**config.mk**
```make
export PLATFORM = asap7
export DESIGN_NAME = comma_word_aligner
export DESIGN_NICKNAME = d
export VERILOG_FILES = /design/src/rtl/comma_word_aligner.sv
export SDC_FILE = /design/constraint.sdc
export NUM_CORES = 1
export LEC_CHECK = 0
export ABC_CLOCK_PERIOD_IN_PS = 480
export BUFFER_PORTS_ARGS = -buffer_cell BUFx2_ASAP7_75t_R
export CAP_MARGIN = 20
export CORE_MARGIN = 1.5
export CORE_UTILIZATION = 35
export CORNER = TC
export CTS_CLUSTER_SIZE = 20
export DETAILED_ROUTE_END_ITERATION = 6
export PLACE_DENSITY = 0.56
export RECOVER_POWER = 100
export SLEW_MARGIN = 25
export SYNTH_ARGS = -nofsm -noshare
export SYNTH_HDL_FRONTEND = slang
export SYNTH_SLANG_ARGS = --single-unit
```
**constraint.sdc**
```tcl
# times in ps, capacitances in fF
create_clock -name clk -period 480 [get_ports clk]
set_input_delay 24 -clock clk [delete_from_list [all_inputs] [get_ports clk]]
set_output_delay 24 -clock clk [all_outputs]
set_load 2 [all_outputs]
```
**src/rtl/comma_word_aligner.sv**
```systemverilog
// Serial 8b/10b word aligner: hunts K28.5 commas, locks the word boundary and tags each
// emitted code group with its entering running disparity. Define ALIGN_STATS_EN to add realign_cnt.
module comma_word_aligner #(
    parameter int         LOCK_COMMAS     = 3,
    parameter int         UNLOCK_MISALIGN = 2,
    parameter logic [9:0] COMMA_P         = 10'b0011111010,
    parameter logic [9:0] COMMA_N         = 10'b1100000101
) (
    input  logic        clk,
    input  logic        rst,
    input  logic        rx_bit,
    input  logic        rx_valid,
    output logic [9:0]  word_out,
    output logic        word_valid,
    output logic        rd_out,
    output logic        comma_det,
    output logic        locked
`ifdef ALIGN_STATS_EN
    ,
    output logic [15:0] realign_cnt
`endif
);

    // state  | meaning
    // HUNT   | no boundary known, any comma anchors
    // CHECK  | anchored, counting aligned commas toward lock
    // LOCKED | boundary trusted, misaligned commas tolerated up to threshold
    typedef enum logic [1:0] {HUNT, CHECK, LOCKED} state_t;

    localparam logic [3:0] LOCK_N    = 4'(LOCK_COMMAS);
    localparam logic [3:0] UNLOCK_N  = 4'(UNLOCK_MISALIGN);
    localparam state_t     ANCHOR_ST = (LOCK_COMMAS == 1) ? LOCKED : CHECK;

    state_t      state;
    logic [8:0]  sr;
    logic [3:0]  bcnt;
    logic [3:0]  comma_cnt;
    logic [3:0]  mis_cnt;
    logic        disp;

    logic [9:0]  nxt;
    logic        match;
    logic        is_n;
    logic        complete;
    logic        anchor;
    logic [3:0]  ones;
    logic        flip;

    function automatic logic [3:0] popcnt(input logic [9:0] w);
        logic [3:0] c;
        c = '0;
        for (int i = 0; i < 10; i++) c = c + {3'b000, w[i]};
        return c;
    endfunction

    assign nxt      = {sr, rx_bit};
    assign is_n     = (nxt == COMMA_N);
    assign match    = (nxt == COMMA_P) || is_n;
    assign complete = (bcnt == 4'd9);
    assign ones     = popcnt(nxt);
    // Violations (ones outside 4..6) hold disparity; the decoder flags them.
    assign flip     = (ones == 4'd4) || (ones == 4'd6);
    assign anchor   = match && ((state == HUNT) ||
                      (!complete && ((state == CHECK) || (mis_cnt + 4'd1 >= UNLOCK_N))));

    always_ff @(posedge clk) begin
        if (rst) begin
            state      <= HUNT;
            sr         <= '0;
            bcnt       <= '0;
            comma_cnt  <= '0;
            mis_cnt    <= '0;
            disp       <= 1'b0;
            word_out   <= '0;
            word_valid <= 1'b0;
            comma_det  <= 1'b0;
            rd_out     <= 1'b0;
            locked     <= 1'b0;
`ifdef ALIGN_STATS_EN
            realign_cnt <= '0;
`endif
        end else begin
            word_valid <= 1'b0;
            comma_det  <= 1'b0;
            if (rx_valid) begin
                sr <= nxt[8:0];
                if (anchor) begin
                    bcnt       <= '0;
                    comma_cnt  <= 4'd1;
                    mis_cnt    <= '0;
                    word_out   <= nxt;
                    word_valid <= 1'b1;
                    comma_det  <= 1'b1;
                    rd_out     <= is_n;
                    disp       <= ~is_n;
                    state      <= ANCHOR_ST;
                    locked     <= (ANCHOR_ST == LOCKED);
`ifdef ALIGN_STATS_EN
                    if (state != HUNT && realign_cnt != 16'hFFFF)
                        realign_cnt <= realign_cnt + 16'd1;
`endif
                end else if (state != HUNT) begin
                    if (complete) begin
                        bcnt       <= '0;
                        word_out   <= nxt;
                        word_valid <= 1'b1;
                        rd_out     <= disp;
                        if (flip) disp <= ~disp;
                        if (match) begin
                            comma_det <= 1'b1;
                            if (state == CHECK) begin
                                comma_cnt <= comma_cnt + 4'd1;
                                if (comma_cnt + 4'd1 >= LOCK_N) begin
                                    state  <= LOCKED;
                                    locked <= 1'b1;
                                end
                            end else begin
                                mis_cnt <= '0;
                            end
                        end
                    end else begin
                        bcnt <= bcnt + 4'd1;
                        // Only LOCKED reaches here on a match; below threshold it just counts.
                        if (match) mis_cnt <= mis_cnt + 4'd1;
                    end
                end
            end
        end
    end

endmodule

```
**asap7_excerpts/config.mk**
```make
# Some lines of asap7/config.mk
# A value set with ?= is a default, which the design's own settings replace.
export DONT_USE_CELLS          = *x1p*_ASAP7* *xp*_ASAP7*
export DONT_USE_CELLS          += SDF* ICG*
export IO_PLACER_H             ?= M4
export IO_PLACER_V             ?= M5
export MIN_ROUTING_LAYER       ?= M2
export MIN_CLK_ROUTING_LAYER   ?= M4
export MAX_ROUTING_LAYER       ?= M7
```
**asap7_excerpts/tech.lef**
```lef
# Some lines of asap7/lef/asap7_tech_1x_201209.lef
LAYER M2
  TYPE ROUTING ;
  DIRECTION HORIZONTAL ;
  WIDTH 0.018 ;
  PITCH 0.045 0.036 ;
END M2
LAYER M3
  TYPE ROUTING ;
  DIRECTION VERTICAL ;
  PITCH 0.036 ;
  WIDTH 0.018 ;
END M3
LAYER M4
  TYPE ROUTING ;
  DIRECTION HORIZONTAL ;
  PITCH 0.048 ;
  WIDTH 0.024 ;
END M4
LAYER M5
  TYPE ROUTING ;
  DIRECTION VERTICAL ;
  PITCH 0.048 ;
  WIDTH 0.024 ;
END M5
LAYER M6
  TYPE ROUTING ;
  DIRECTION HORIZONTAL ;
  PITCH 0.064 ;
  WIDTH 0.032 ;
END M6
LAYER M7
  TYPE ROUTING ;
  DIRECTION VERTICAL ;
  PITCH 0.064 ;
  WIDTH 0.032 ;
  TYPE ROUTING ;
  DIRECTION VERTICAL ;
END M7
# Some lines of asap7/lef/asap7sc7p5t_28_R_1x_220121a.lef
SITE asap7sc7p5t
  CLASS CORE ;
  SIZE 0.054 BY 0.270 ;
END asap7sc7p5t
```
**asap7_excerpts/setRC.tcl**
```tcl
# Some lines of asap7/setRC.tcl
# kohm/um and fF/um, for estimates until the routed wires are extracted.
set_layer_rc -layer M2 -resistance 4.62311E-02 -capacitance 1.84542E-01
set_layer_rc -layer M3 -resistance 3.63251E-02 -capacitance 1.53955E-01
set_layer_rc -layer M4 -resistance 2.03083E-02 -capacitance 1.89434E-01
set_layer_rc -layer M5 -resistance 1.93005E-02 -capacitance 1.71593E-01
set_layer_rc -layer M6 -resistance 1.18619E-02 -capacitance 1.76146E-01
set_layer_rc -layer M7 -resistance 1.25311E-02 -capacitance 1.47030E-01
set_wire_rc -signal -resistance 3.23151E-02 -capacitance 1.73323E-01
set_wire_rc -clock -resistance 5.13971E-02 -capacitance 1.44549E-01
```
**asap7_excerpts/cells.lib**
```liberty
/* Excerpt of the cell library that the flow read, with its values unchanged. Cells: for some kinds
   of gate, the type with the most instances after synthesis of the first run. Some cells of the
   worst setup path after synthesis of the first run are included. Some of that path's arcs have
   their delay table, in full. Of an arc's conditions, only those that set its delay on the path are
   kept. The other tables are samples, cut to their first index points. All files have the units and
   conditions of the first. Other cells, attributes and tables are omitted. */
/* asap7/lib/NLDM/asap7sc7p5t_AO_RVT_TT_nldm_211120.lib.gz */
library (asap7sc7p5t_AO_RVT_TT_nldm_211120) {
  delay_model : table_lookup;
  capacitive_load_unit (1,ff);
  leakage_power_unit : "1pW";
  time_unit : "1ps";
  voltage_unit : "1V";
  nom_temperature : 25;
  nom_voltage : 0.7;
  operating_conditions (PVT_0P7V_25C) {
    process : 1;
    temperature : 25;
    voltage : 0.7;
  }
  lu_table_template (delay_template_7x7_x1) {
    variable_1 : input_net_transition;
    variable_2 : total_output_net_capacitance;
  }
  cell (AO32x1_ASAP7_75t_R) {
    area : 0.11664;
    pin (Y) {
      direction : output;
      function : "(A1 * A2 * A3) + (B1 * B2)";
      max_capacitance : 46.08;
      timing () {
        related_pin : "B2";
        timing_sense : positive_unate;
        timing_type : combinational;
        when : "(A1 * A2 * !A3 * B1)";
        cell_rise (delay_template_7x7_x1) {
          index_1 ("5, 10, 20, 40, 80, 160, 320");
          index_2 ("0.72, 1.44, 2.88, 5.76, 11.52, 23.04, 46.08");
          values ( \
            "22.6965, 26.6416, 33.3191, 45.265, 68.1687, 113.601, 204.324", \
            "23.8189, 27.7718, 34.4384, 46.3885, 69.2966, 114.725, 205.456", \
            "26.075, 30.023, 36.6939, 48.6538, 71.5708, 117.01, 207.738", \
            "30.0345, 34.0447, 40.776, 52.785, 75.7383, 121.17, 211.9", \
            "36.021, 40.1772, 47.0888, 59.2653, 82.3312, 127.814, 218.505", \
            "44.5226, 48.9554, 56.1078, 68.466, 91.602, 137.29, 228.046", \
            "55.4938, 60.3708, 68.0421, 80.8343, 104.246, 149.85, 240.488" \
          );
        }
      }
    }
    pin (A1) {
      direction : input;
      capacitance : 0.502399;
    }
    pin (A2) {
      direction : input;
      capacitance : 0.416872;
    }
    pin (A3) {
      direction : input;
      capacitance : 0.465327;
    }
    pin (B1) {
      direction : input;
      capacitance : 0.443051;
    }
    pin (B2) {
      direction : input;
      capacitance : 0.401133;
    }
  }
}
/* asap7/lib/NLDM/asap7sc7p5t_INVBUF_RVT_TT_nldm_220122.lib.gz */
library (asap7sc7p5t_INVBUF_RVT_TT_nldm_211120) {
  power_lut_template (power_template_7x7_x1) {
    variable_1 : input_transition_time;
    variable_2 : total_output_net_capacitance;
  }
  cell (INVx1_ASAP7_75t_R) {
    area : 0.04374;
    leakage_power () {
      value : 51.1588;
    }
    pin (Y) {
      direction : output;
      function : "!A";
      max_capacitance : 46.08;
      internal_power () {
        related_pin : "A";
        rise_power (power_template_7x7_x1) {
          index_1 ("5, 10, 20");
          index_2 ("0.72, 1.44");
          values ( \
            "0.121576, 0.124757", \
            "0.116237, 0.119238", \
            "0.114365, 0.116262" \
          );
        }
      }
    }
    pin (A) {
      direction : input;
      capacitance : 0.619928;
    }
  }
}
/* asap7/lib/NLDM/asap7sc7p5t_OA_RVT_TT_nldm_211120.lib.gz */
library (asap7sc7p5t_OA_RVT_TT_nldm_211120) {
  cell (OA211x2_ASAP7_75t_R) {
    area : 0.11664;
    leakage_power () {
      value : 158.446;
    }
    pin (Y) {
      direction : output;
      function : "(A1 * B * C) + (A2 * B * C)";
      max_capacitance : 92.16;
    }
    pin (A1) {
      direction : input;
      capacitance : 0.488092;
    }
    pin (A2) {
      direction : input;
      capacitance : 0.516908;
    }
    pin (B) {
      direction : input;
      capacitance : 0.393812;
    }
    pin (C) {
      direction : input;
      capacitance : 0.404454;
    }
  }
}
/* asap7/lib/NLDM/asap7sc7p5t_SEQ_RVT_TT_nldm_220123.lib */
library (asap7sc7p5t_SEQ_RVT_TT_nldm_220123) {
  power_lut_template (passive_power_template_7x1) {
    variable_1 : input_transition_time;
  }
  cell (DFFHQNx1_ASAP7_75t_R) {
    area : 0.2916;
    leakage_power () {
      value : 229.737;
    }
    pin (QN) {
      direction : output;
      function : "IQN";
      max_capacitance : 46.08;
    }
    pin (CLK) {
      direction : input;
      capacitance : 0.474736;
      internal_power () {
        when : "(!D * !QN)";
        fall_power (passive_power_template_7x1) {
          index_1 ("5, 10, 20");
          values ( \
            "0.573837, 0.570405, 0.564506" \
          );
        }
      }
    }
    pin (D) {
      direction : input;
      capacitance : 0.558822;
    }
    ff (IQN,IQNN) {
      clocked_on : "CLK";
      next_state : "!D";
    }
  }
}
/* asap7/lib/NLDM/asap7sc7p5t_SIMPLE_RVT_TT_nldm_211120.lib.gz */
library (asap7sc7p5t_SIMPLE_RVT_TT_nldm_211120) {
  lu_table_template (delay_template_7x7_x1) {
    variable_1 : input_net_transition;
    variable_2 : total_output_net_capacitance;
  }
  cell (FAx1_ASAP7_75t_R) {
    area : 0.20412;
    pin (CON) {
      direction : output;
      function : "(!A * !B) + (!A * !CI) + (!B * !CI)";
      max_capacitance : 46.08;
      timing () {
        related_pin : "B";
        timing_sense : negative_unate;
        timing_type : combinational;
        when : "(!A * CI)";
        cell_rise (delay_template_7x7_x1) {
          index_1 ("5, 10, 20, 40, 80, 160, 320");
          index_2 ("0.72, 1.44, 2.88, 5.76, 11.52, 23.04, 46.08");
          values ( \
            "20.7294, 26.5292, 37.8687, 60.2859, 104.902, 193.974, 371.953", \
            "22.0323, 27.8644, 39.2851, 61.7625, 106.419, 195.523, 373.518", \
            "25.1712, 31.0582, 42.4856, 65.0766, 109.92, 198.8, 376.758", \
            "31.3969, 37.3889, 48.8179, 71.462, 115.987, 204.983, 383.017", \
            "40.8673, 48.7859, 62.1696, 84.9943, 129.449, 218.753, 396.811", \
            "53.9354, 64.2032, 82.0379, 110.416, 156.685, 245.6, 424.186", \
            "71.8345, 85.1595, 108.977, 146.849, 206.758, 299.772, 477.498" \
          );
        }
      }
    }
    pin (SN) {
      direction : output;
      function : "(A * B * !CI) + (A * !B * CI) + (!A * B * CI) + (!A * !B * !CI)";
      max_capacitance : 46.08;
    }
    pin (A) {
      direction : input;
      capacitance : 1.82696;
    }
    pin (B) {
      direction : input;
      capacitance : 1.99671;
    }
    pin (CI) {
      direction : input;
      capacitance : 1.49446;
    }
  }
}
```
# Word level (Yosys, flattened, before mapping)
# Index checks and enable logic that the tools add are counted.
# W data, S select, Z words.
# totals
inputBits,4
out_inout_bits,14
ff_bits,38
# classes
eq_ne,7
n_mux,43
n_reduce_logical,22
n_bitwise,3
add_sub_neg,12
n_lt_le_gt_ge,2
# op_table
cell,n
$mux W4,14
$mux W10,3
$add A4 B1 Y4,6
$mux W1,20
$reduce_bool A2 Y1,7
$add A4 B1 Y4 const B,3
$mux W2,6
$eq A10 B10 Y1 const B,1
$eq A10 B8 Y1 const B,1
$eq A4 B3 Y1 const B,2
$ge A4 B2 Y1 const B,2
$reduce_and A4 Y1,2
$reduce_and A6 Y1,1
$reduce_and A5 Y1,1
$add A3 B1 Y4,1
$eq A4 B4 Y1 const B,1
$logic_or A1 B1 Y1,4
$add A2 B1 Y3,1
$ne A3 B3 Y1 const B,1
$not A1 Y1,3
$reduce_and A3 Y1,1
$add A1 B1 Y2,1
$eq A2 B1 Y1 const B,1
$logic_and A1 B1 Y1,2
4 further kinds,4

# Logic depth before layout (Yosys ltp)
# Gate-level depths: netlist of the first run.
# logic_depth
ltp_word,15
mapped_depth,11

# Least setup slack after synthesis of the first run
# Ideal clock, no wire load.
# synth_path
kind,reg-to-reg
start,reg sr[0]
end,reg disp
required_time_ps,459.6
path_slack_ps,21.7
arrival_time_ps,437.8
path_stages_with_launch,12
cell_sequence,DFFHQNx1 > INVx2 > FAx1 > FAx1 > INVx1 > FAx1 > INVx1 > OA211x2 > OR3x1 > AO21x1 > NAND3x1 > AO32x1
# synth_between
elab_chain_len,13
elab_cells_between_ends,22
cone_classes,add/sub: 9; eq/ne: 4; mux: 1; bitwise: 1; reduce/logical: 7
# synth_lines
element,line,rtl
start: declaration,35,logic [8:0] sr;
start signal: assignment,86,sr <= nxt[8:0];
$add A1 B1 Y2,52,"for (int i = 0; i < 10; i++) c = c + {3'b000, w[i]};"
$add A2 B1 Y3,52,
$add A3 B1 Y4,52,
$add A4 B1 Y4 (6 in series),52,
$eq A4 B3 Y1,62,assign flip = (ones == 4'd4) || (ones == 4'd6);
$logic_or A1 B1 Y1,62,
$reduce_bool A2 Y1 (no source line),--,
$reduce_and A4 Y1 (no source line),--,
end signal: assignment,95,disp <= ~is_n;
end signal: assignment,108,if (flip) disp <= ~disp;
end: declaration,39,logic disp;
# Several ways; a longest one is shown, not always the timed one.
# A chain may end at the register's enable or synchronous reset.

# Final worst setup path of the first run
# Ends and elaborated chain as after synthesis.

# Cells and area after synthesis of the first run, for the excerpt's cell types
# synth_cell_usage
cell,n,area_um2
INVx1,41,1.793
DFFHQNx1,37,10.789
OA211x2,15,1.750
FAx1,5,1.021
AO32x1,3,0.350
other types (28),108,11.897
total,209,27.600

# Slew, load and delay along the worst setup path after synthesis of the first run
# Ideal clock, no wire load.
# synth_launch
kind,reg-to-reg
launch_clk_at_ps,0.0
# synth_path_arcs
cell,arc,edge_in_out,input_slew_ps,load_cap_fF,cell_delay_ps
DFFHQNx1,CLK -> QN,rise -> fall,0.0,3.83,61.3
INVx2,A -> Y,fall -> rise,41.0,3.07,20.8
FAx1,B -> SN,rise -> fall,23.8,2.00,66.7
FAx1,B -> CON,fall -> rise,47.6,2.00,44.1
FAx1,CON -> SN,rise -> fall,59.1,0.62,20.1
INVx1,A -> Y,fall -> rise,30.6,1.49,18.4
FAx1,CI -> SN,rise -> rise,21.2,1.58,54.6
INVx1,A -> Y,rise -> fall,62.4,0.94,17.2
OA211x2,C -> Y,fall -> fall,19.6,0.55,39.5
OR3x1,C -> Y,fall -> fall,12.5,0.57,28.9
AO21x1,A2 -> Y,fall -> fall,11.6,1.70,24.8
NAND3x1,C -> Y,fall -> rise,16.2,0.40,16.9
AO32x1,B2 -> Y,rise -> rise,17.4,0.56,24.6
# synth_capture
arrival_time_ps,437.8
required_time_ps,459.6
path_slack_ps,21.7

==> metrics, run 1 <==
status complete, no violations; H-tree depth 2; clock latency on the worst-skew pair 53 ps; share of layout cells above drive strength 1 0.2704; via/cell ratio 6.226; grt total ovfl 0; Worst Hold Depth 3; Buffers on Ports 17; # DRC 0; commonest cells in the netlist INVx1 (41), DFFHQNx1 (37), OA211x2 (15); Setup CP Type flop to flop; cell mode on critical path FAx1; via count 1849; Fin Setup TNS 0 ps; slowest CP cell FAx1; Crit. Startpoint sr[0]; top-count cell post-synth INVx1; Die ar. 141.1 um2; remaining antenna violation count after routing 0; row cnt 32; YS warnings 1; layer with the highest usage M2; Worst Path Max Fanout 3; worst slew pin tran 161.2 ps; average size of a mapped cell 0.1321 um2; Final Critical Period 463.2 ps; Seq/Total Area, Yosys 0.3909; mapped cell area 27.60 um2; CTS tree done; # nets final 241; Leak 0.02627 uW; Avg WL per Cell 1.562 um; pin count of the biggest net entering global routing 33; DR iter-0 viols 36; syn nets 218; Min-Delay Path Class input port to flop; CP delay by family, top adder cells; Num CTS Buffers 5; Worst-path clk slew 37 ps; Worst IR Drop VDD 1413 uV; GRT Overall Usage 0.04315; CP max stage delay 67 ps; Worst EP required 520 ps; Final GP Congestion 0.5147; M2 Use GR 0.1052; Slew Limit Fails 0; CTS Buffer Depth 2; Placeable Area 76.52 um2; Final Hold Slack 9.140 ps; Clock Root Buffer BUFx2; Hold Fails Final Rpt 0; placed inst area 30.06 um2; Critical Path Source Type flop; Worst Clk Skew 5.556 ps; Post-synth ARST share 0; Syn Inst Count 209; Peak Freq 2159 MHz; worst-path cell chain INVx2 -> FAx1 -> FAx1 -> INVx1 -> FAx1 -> INVx1 -> OA211x2 -> OR3x1 -> AO21x1 -> NAND3x1 -> AO32x1; drt first pass iters 3; FF-to-FF path depth 11; hold endpoint comma_cnt[2]; # IOs 18; #FFs+latches synth 37; # setup viols final 0; die height 11.88 um; Synth area leaders DFFHQNx1 (39%), INVx1 (6.5%), OA211x2 (6.3%); Critical R2R Launch sr[0]; Max Cap Violations 0; Die X-Extent 11.88 um; vias in the first global route 1696; pwr/cell area 5736 nW/um2; Yosys top cell area share 0.3909; CP Capture Type flop; routing usage on M3 0.07699; synth unique cells 33; post-route cell area 31.06 um2; grt M4 use 0.01583; initial core utilization 0.3607; flop-to-flop setup slack 17 ps; DRT M2 WL 211 um; M3 WL 211 um; most common flop cell mapped by yosys DFFHQNx1; clk sinks 37; relative slew slack 0.4962; antenna diode count 0; RSZ-0062 raised after global routing false; post-cts resize count 0; Hold Crit Start rst; final WL 464 um; Crit path arrival time 503 ps; reg2reg end disp; Area Growth Syn to Fin 12.52%; crit path buf inv count 3; final worst path period share 0.9649; first-pass GRT wire length 782 um; routed wl M4 29 um; Final HPWL DP 336 um; biggest area consumer among synthesized cells DFFHQNx1
==> routing by layer <==
| metal | part of all wire | up-vias |
|---|---|---|
| M1 | - | 754 |
| M2 | 0.45 | 1015 |
| M3 | 0.45 | 66 |
| M4 | 0.063 | 14 |
| M5 | 0.028 | 0 |
| M6 | 0 | 0 |
| M7 | 0 | - |
==> flip-flops by register name (all words and copies together), names as in the netlist, 4 cells and up <==
| name | cells |
|---|---|
| word_out | 10 |
| sr | 9 |
| bcnt | 4 |
| comma_cnt | 4 |
| mis_cnt | 4 |
==> worst min-delay path: cells and delay by family <==
family	cells	cell delay [ps]
compound gates	1	12
buf+inv	2	42
==> where the power goes <==
part / leakage [uW] / total (uW) / internal, uW / switching [uW]
registers: 0.00815 / 94.3 / 92.0 / 2.29
logic: 0.0171 / 23.4 / 9.72 / 13.7
clock network: 0.00102 / 60.4 / 30.0 / 30.4
total: 0.0263 / 178 / 132 / 46.4
==> worst max path at each step <==
stage	to	depth (start not counted)
finish	disp	11
CTS	disp	11
floorplan	disp	11
global route	disp	11
detailed placement	disp	11
global placement	disp	11
==> cells in the final DEF, fill, tap and decap left out, types with 6 or more instances in the layout <==
cell and count:
AND2x2 6, AND4x1 7, AO21x1 13, AOI21x1 6
BUFx2 28, DFFHQNx1 37, INVx1 41, NAND2x1 14
NOR2x1 9, OA211x2 15, OAI22x1 11
==> layout make-up <==
type / count / area (um2)
sequential: 37 / 10.79
clock buffer: 8 / 0.8456
tap: 64 / 1.866
fill: 397 / 45.46
multi-input combinational: 121 / 13.87
timing repair buffer: 24 / 1.779
inverter: 43 / 1.910
==> repair_timing <==
| item | in CTS | in global routing |
|---|---|---|
| setup buffers | 0 | 1 |
| endpoints found under the hold margin | 5 | 0 |
| setup endpoints to repair | 0 | 1 |
| hold buffers | 2 | 0 |
==> through the flow <==
| step | setup slack, ps | power [uW] | utilization | std cells |
|---|---|---|---|---|
| finish | 16.84 | 178.1 | 0.4059 | 297 |
| floorplan | 21.73 | 119.1 | - | 209 |
| CTS | 3.506 | 179.5 | 0.4059 | 296 |
| global placement | 18.09 | 121.1 | 0.3929 | 286 |
| detailed placement | 8.066 | 121.5 | 0.3929 | 286 |
| global route | 3.357 | 183.0 | 0.4059 | 297 |
==> kinds of logic (layout without fill, tap and decap cells) <==
| group | Yosys count | after routing | share of synthesized area |
|---|---|---|---|
| adders and majority gates | 5 | 5 | 0.03698 |
| DFF | 37 | 37 | 0.3909 |
| buffers and inverters | 51 | 75 | 0.1051 |
| xor gates and xnor gates | 2 | 2 | 0.01162 |
| AOI/OAI and AO/OA | 56 | 56 | 0.2404 |
| and+or+nand+nor | 58 | 58 | 0.2150 |
(Power assumes the default switching activity.)
==> inputs of run 2 (changes only) <==
--- a/config.mk
+++ b/config.mk
@@ -13,7 +13,7 @@
 export CORNER = TC
 export CTS_CLUSTER_SIZE = 20
 export DETAILED_ROUTE_END_ITERATION = 6
-export PLACE_DENSITY = 0.56
+export PLACE_DENSITY = 0.55
 export RECOVER_POWER = 100
 export SLEW_MARGIN = 25
 export SYNTH_ARGS = -nofsm -noshare
==> run 2 against run 1 <==
Compared with the run above: utilization hardly changed; sequential share of layout area is essentially flat; clock skew down 0.37 ps; cell count stayed put; largest power group unchanged; setup slack improved by 0.81 ps; critical path type unchanged; clock-buffer cell count stayed put.
==> metrics, run 2 (synthesized netlist as in run 1, its figures left out) <==
Leak 0.02632 uW; Most flops, register word_out; Worst-path clk slew 37 ps; pin count of the biggest net entering global routing 33; combinational fraction of design power 0.131; via count 1837; sequential cell fraction of total power 0.527; commonest cells after routing, fill and taps aside INVx1 (41), DFFHQNx1 (37), BUFx2 (27); H-tree depth 2; CTS Buffer Depth 2; reg2reg end disp; FF-to-FF path depth 11; Setup CP Type flop to flop; most common library cell in the layout ignoring fill and taps INVx1; max reg flops 10; Crit. Startpoint sr[0]; via/cell ratio 6.185; # IOs 18; Worst EP required 521 ps; Worst Path Max Fanout 3; Avg WL per Cell 1.596 um; RSZ-0062 raised after global routing false; # nets final 241; pwr/cell area 5755 nW/um2; CTS tree done; Die ar. 141.1 um2; antenna diode count 0; Hold Fails Final Rpt 0; final worst path period share 0.9632; worst setup path endpoint disp; Die X-Extent 11.88 um; Placeable Area 76.52 um2; clk sinks 37; Area Growth Syn to Fin 12.57%; clock latency on the worst-skew pair 54 ps; Cell Count Post-Placement 286; GRT Overall Usage 0.04452; Core Util, Final 0.4061; post-cts resize count 0; Largest regs word_out: 10 flops, sr: 9 flops; grt total ovfl 0; Final Instance Count excl. Fillers 297; CP Capture Type flop; Min-Delay Path Class input port to flop; Peak Freq 2163 MHz; drt first pass iters 3; # setup viols final 0; first-pass GRT wire length 807 um; Fin Setup TNS 0 ps; Clk pwr share 0.341; # DRC 0; overall power 178.8 uW; Num CTS Buffers 5; remaining antenna violation count after routing 0; Clock Root Buffer BUFx2; switching power 47.05 uW; Worst IR Drop VDD 1436 uV; worst slew pin tran 159.5 ps; Crit path arrival time 504 ps; Buffers on Ports 17; die height 11.88 um; DR iter-0 viols 38; share of layout cells above drive strength 1 0.2704; final WL 474 um; Final GP Congestion 0.5137; status complete, no violations; flop-to-flop setup slack 18 ps; Max Cap Violations 0; Critical Path Source Type flop; Slew Limit Fails 0; initial core utilization 0.3607; relative slew slack 0.5017; Critical R2R Launch sr[0]; Net Sw Frac 0.2631; Final HPWL DP 334.9 um; Final Critical Period 462.3 ps; Int Pwr 131.7 uW; vias in the first global route 1731; Worst Clk Skew 5.183 ps; row cnt 32
[run 2: area by class of cell]
class                   instances  area, um2
flip-flops and latches         37      10.79
clock buffers                   8     0.8456
well taps                      64      1.866
fillers                       390      45.45
inverters                      43      1.910
multi-input cells             121      13.87
repair buffers                 24      1.793
[run 2: power by group through the flow]
stage	clock network (uW)	logic [uW]	registers, uW
2_1_floorplan	0	20.3	98.8
3_3_place_gp	0	22.7	98.5
6_report	61.1	23.5	94.3
3_5_place_dp	0	23.1	98.4
5_1_grt	65.0	24.7	94.4
4_1_cts	62.2	23.5	94.3
[run 2: how the worst min path moves through the flow]
| stage | slack (ps) | startpoint | endpoint | cells after the start |
|---|---|---|---|---|
| 4_1_cts | 6 | rst | comma_cnt[1] | 3 |
| 3_3_place_gp | 52 | word_out[3] | word_out[3] | 1 |
| 3_5_place_dp | 52 | word_out[1] | word_out[1] | 1 |
| 2_1_floorplan | 35 | rx_bit | word_out[0] | 2 |
| 6_report | 7 | rst | comma_cnt[1] | 3 |
| 5_1_grt | 5 | rst | comma_cnt[1] | 3 |
[run 2: per-stage QoR]
step	setup slack (ps)	area, um2	hold WS, ps
5_1_grt	0.5141	31.07	4.657
4_1_cts	0.7942	31.06	6.214
3_5_place_dp	6.562	30.06	52.22
6_report	17.66	31.07	6.580
3_3_place_gp	17.55	30.06	51.79
2_1_floorplan	21.73	27.60	34.91
[run 2: worst max-delay path: stages, from the launching register on]
cell and delay (ps):
DFFHQNx1 63, INVx2 18, FAx1 60, FAx1 66
INVx1 19, FAx1 62, INVx1 20, OA211x2 41
OR3x1 29, AO21x1 25, NAND3x1 18, AO32x1 27
[run 2: repair_timing]
item / in CTS / in global routing
setup buffers: 0 / 1
hold buffers: 2 / 0
setup endpoints to repair: 0 / 1
hold endpoints to repair: 5 / 0
[run 2: layer usage]
layer | vias up | part of all wire | wire, um | global-route usage
M1 | 754 | - | - | -
M2 | 1008 | 0.44 | 208 | 0.1079
M3 | 61 | 0.45 | 215 | 0.07809
M4 | 14 | 0.076 | 36 | 0.01842
M5 | 0 | 0.030 | 14 | 0.01452
M6 | 0 | 0 | 0 | 0
M7 | - | 0 | 0 | 0
==> inputs of run 3 (changes only) <==
==> constraint.sdc (replaced) <==
# times in ps, capacitances in fF
create_clock -name clk -period 480 [get_ports clk]
set_input_delay 48 -clock clk [delete_from_list [all_inputs] [get_ports clk]]
set_output_delay 48 -clock clk [all_outputs]
set_load 2 [all_outputs]
==> run 3 against run 2 <==
Compared with the run above: die area unchanged; clock-buffer cell count unchanged; critical path type unchanged; first-iteration DRC count increased by 16%; sequential share of layout area about the same; clock skew decreased by 0.47 ps; via count increased by 0.76%; largest cell class unchanged; flip-flop and latch count unchanged; non-clock buffer count decreased by 1; utilization decreased by 0.057 points; wire length increased by 0.84%; hold slack improved by 8.7 ps; global-route usage about the same.
==> metrics, run 3 (synthesized netlist as in run 1, its figures left out) <==
CTS Buffer Depth 2; Worst Path Max Fanout 3; die height 11.88 um; routed wl M4 32 um; remaining antenna violation count after routing 0; Buffers on Ports 17; most common library cell in the layout ignoring fill and taps INVx1; clk sinks 37; CP Capture Type flop; max reg flops 10; CTS tree done; H-tree depth 2; Final Critical Period 456.6 ps; Most flops, register word_out; Setup CP Type flop to flop; # IOs 18; Area Growth Syn to Fin 12.41%; drt first pass iters 4; routing usage on M3 0.08206; cell mode on critical path FAx1; DRT M2 WL 208 um; DR iter-0 viols 44; hold endpoint comma_cnt[3]; Placeable Area 76.52 um2; RSZ-0062 raised after global routing false; M3 WL 222 um; vias in the first global route 1753; Hold Crit Start rst; flop-to-flop setup slack 23 ps; final worst path period share 0.9513; clock latency on the worst-skew pair 53 ps; Slew Limit Fails 0; Die X-Extent 11.88 um; first-pass GRT wire length 810 um; Num CTS Buffers 5; Core Util, Final 0.4055; Min-Delay Path Class input port to flop; final WL 478 um; pin count of the biggest net entering global routing 33; Leak 0.02633 uW; # DRC 0; Avg WL per Cell 1.615 um; antenna diode count 0; share of layout cells above drive strength 1 0.2672; via count 1851; row cnt 32; Largest regs word_out: 10 flops, sr: 9 flops; Worst Hold Depth 2; # setup viols final 0; grt M4 use 0.01669; CP max stage delay 66 ps; Hold Fails Final Rpt 0; reg2reg end disp; grt total ovfl 0; Worst Clk Skew 4.717 ps; Critical Path Source Type flop; Clock Root Buffer BUFx2; via/cell ratio 6.253; worst slew pin tran 162.5 ps; initial core utilization 0.3607; Worst EP required 521 ps; pwr/cell area 5814 nW/um2; Final HPWL DP 339.6 um; Crit path arrival time 498 ps; Fin Setup TNS 0 ps; status complete, no violations; Max Cap Violations 0; Peak Freq 2190 MHz; slowest CP cell FAx1; commonest cells after routing, fill and taps aside INVx1 (41), DFFHQNx1 (37), BUFx2 (24); FF-to-FF path depth 11; Final GP Congestion 0.5151; post-route cell area 31.03 um2; Critical R2R Launch sr[0]; # nets final 240; M2 Use GR 0.1055; Worst IR Drop VDD 1590 uV; placed inst area 30.06 um2; worst-path cell chain INVx2 -> FAx1 -> FAx1 -> INVx1 -> FAx1 -> INVx1 -> OA211x2 -> OR3x1 -> AO21x1 -> NAND3x1 -> AO32x1; Worst-path clk slew 35 ps; GRT Overall Usage 0.04482; Die ar. 141.1 um2; relative slew slack 0.4922; layer with the highest usage M2
[run 3: what timing repair did]
action | in CTS | in global routing
hold buffers | 0 | 0
setup buffers | 0 | 2
setup endpoints to repair | 0 | 1
gates resized for setup | 0 | 0
[run 3: layer usage]
metal  up-vias  part of all wire
M4          17             0.067
M6           0                 0
M3          66              0.46
M2        1016              0.44
M5           0             0.031
M1         752                 -
M7           -                 0
[run 3: cell type report]
class                      count  area (um2)
fill                         396       45.49
multi-input combinational    121       13.87
sequential                    37       10.79
inverter                      43       1.910
tap                           64       1.866
timing repair buffer          23       1.750
clock buffer                   8      0.8456
[run 3: per-stage QoR]
step                      setup slack, ps  hold WS [ps]  cells  total power (uW)
after floorplan                     21.73         50.44    209             119.1
after global placement              16.90         51.75    286             121.2
after detailed placement            5.585         52.64    286             121.5
after CTS                           6.100         14.05    294             179.4
after global routing              0.06006         12.48    296             185.2
final                               23.38         15.30    296             180.4
[run 3: how the worst max path moves through the flow]
stage,startpoint,endpoint,slack [ps],depth (start not counted)
after floorplan,sr[0],disp,22,11
after global placement,sr[0],disp,17,11
after detailed placement,sr[0],disp,6,11
after CTS,sr[0],disp,6,11
after global routing,sr[0],disp,0.06,11
final,sr[0],disp,23,11
[run 3: where the power goes]
part | internal [uW] | switching, uW
sequential | 92.0 | 2.26
combinational | 11.1 | 14.0
clock | 30.0 | 31.0
[run 3: worst max-delay path: cells and delay by family (launching register included)]
family                     cells  cell delay, ps
and+or+nand+nor                2              47
adders and majority gates      3             186
buffers and inverters          3              57
DFF                            1              63
AOI/OAI and AO/OA              3              92
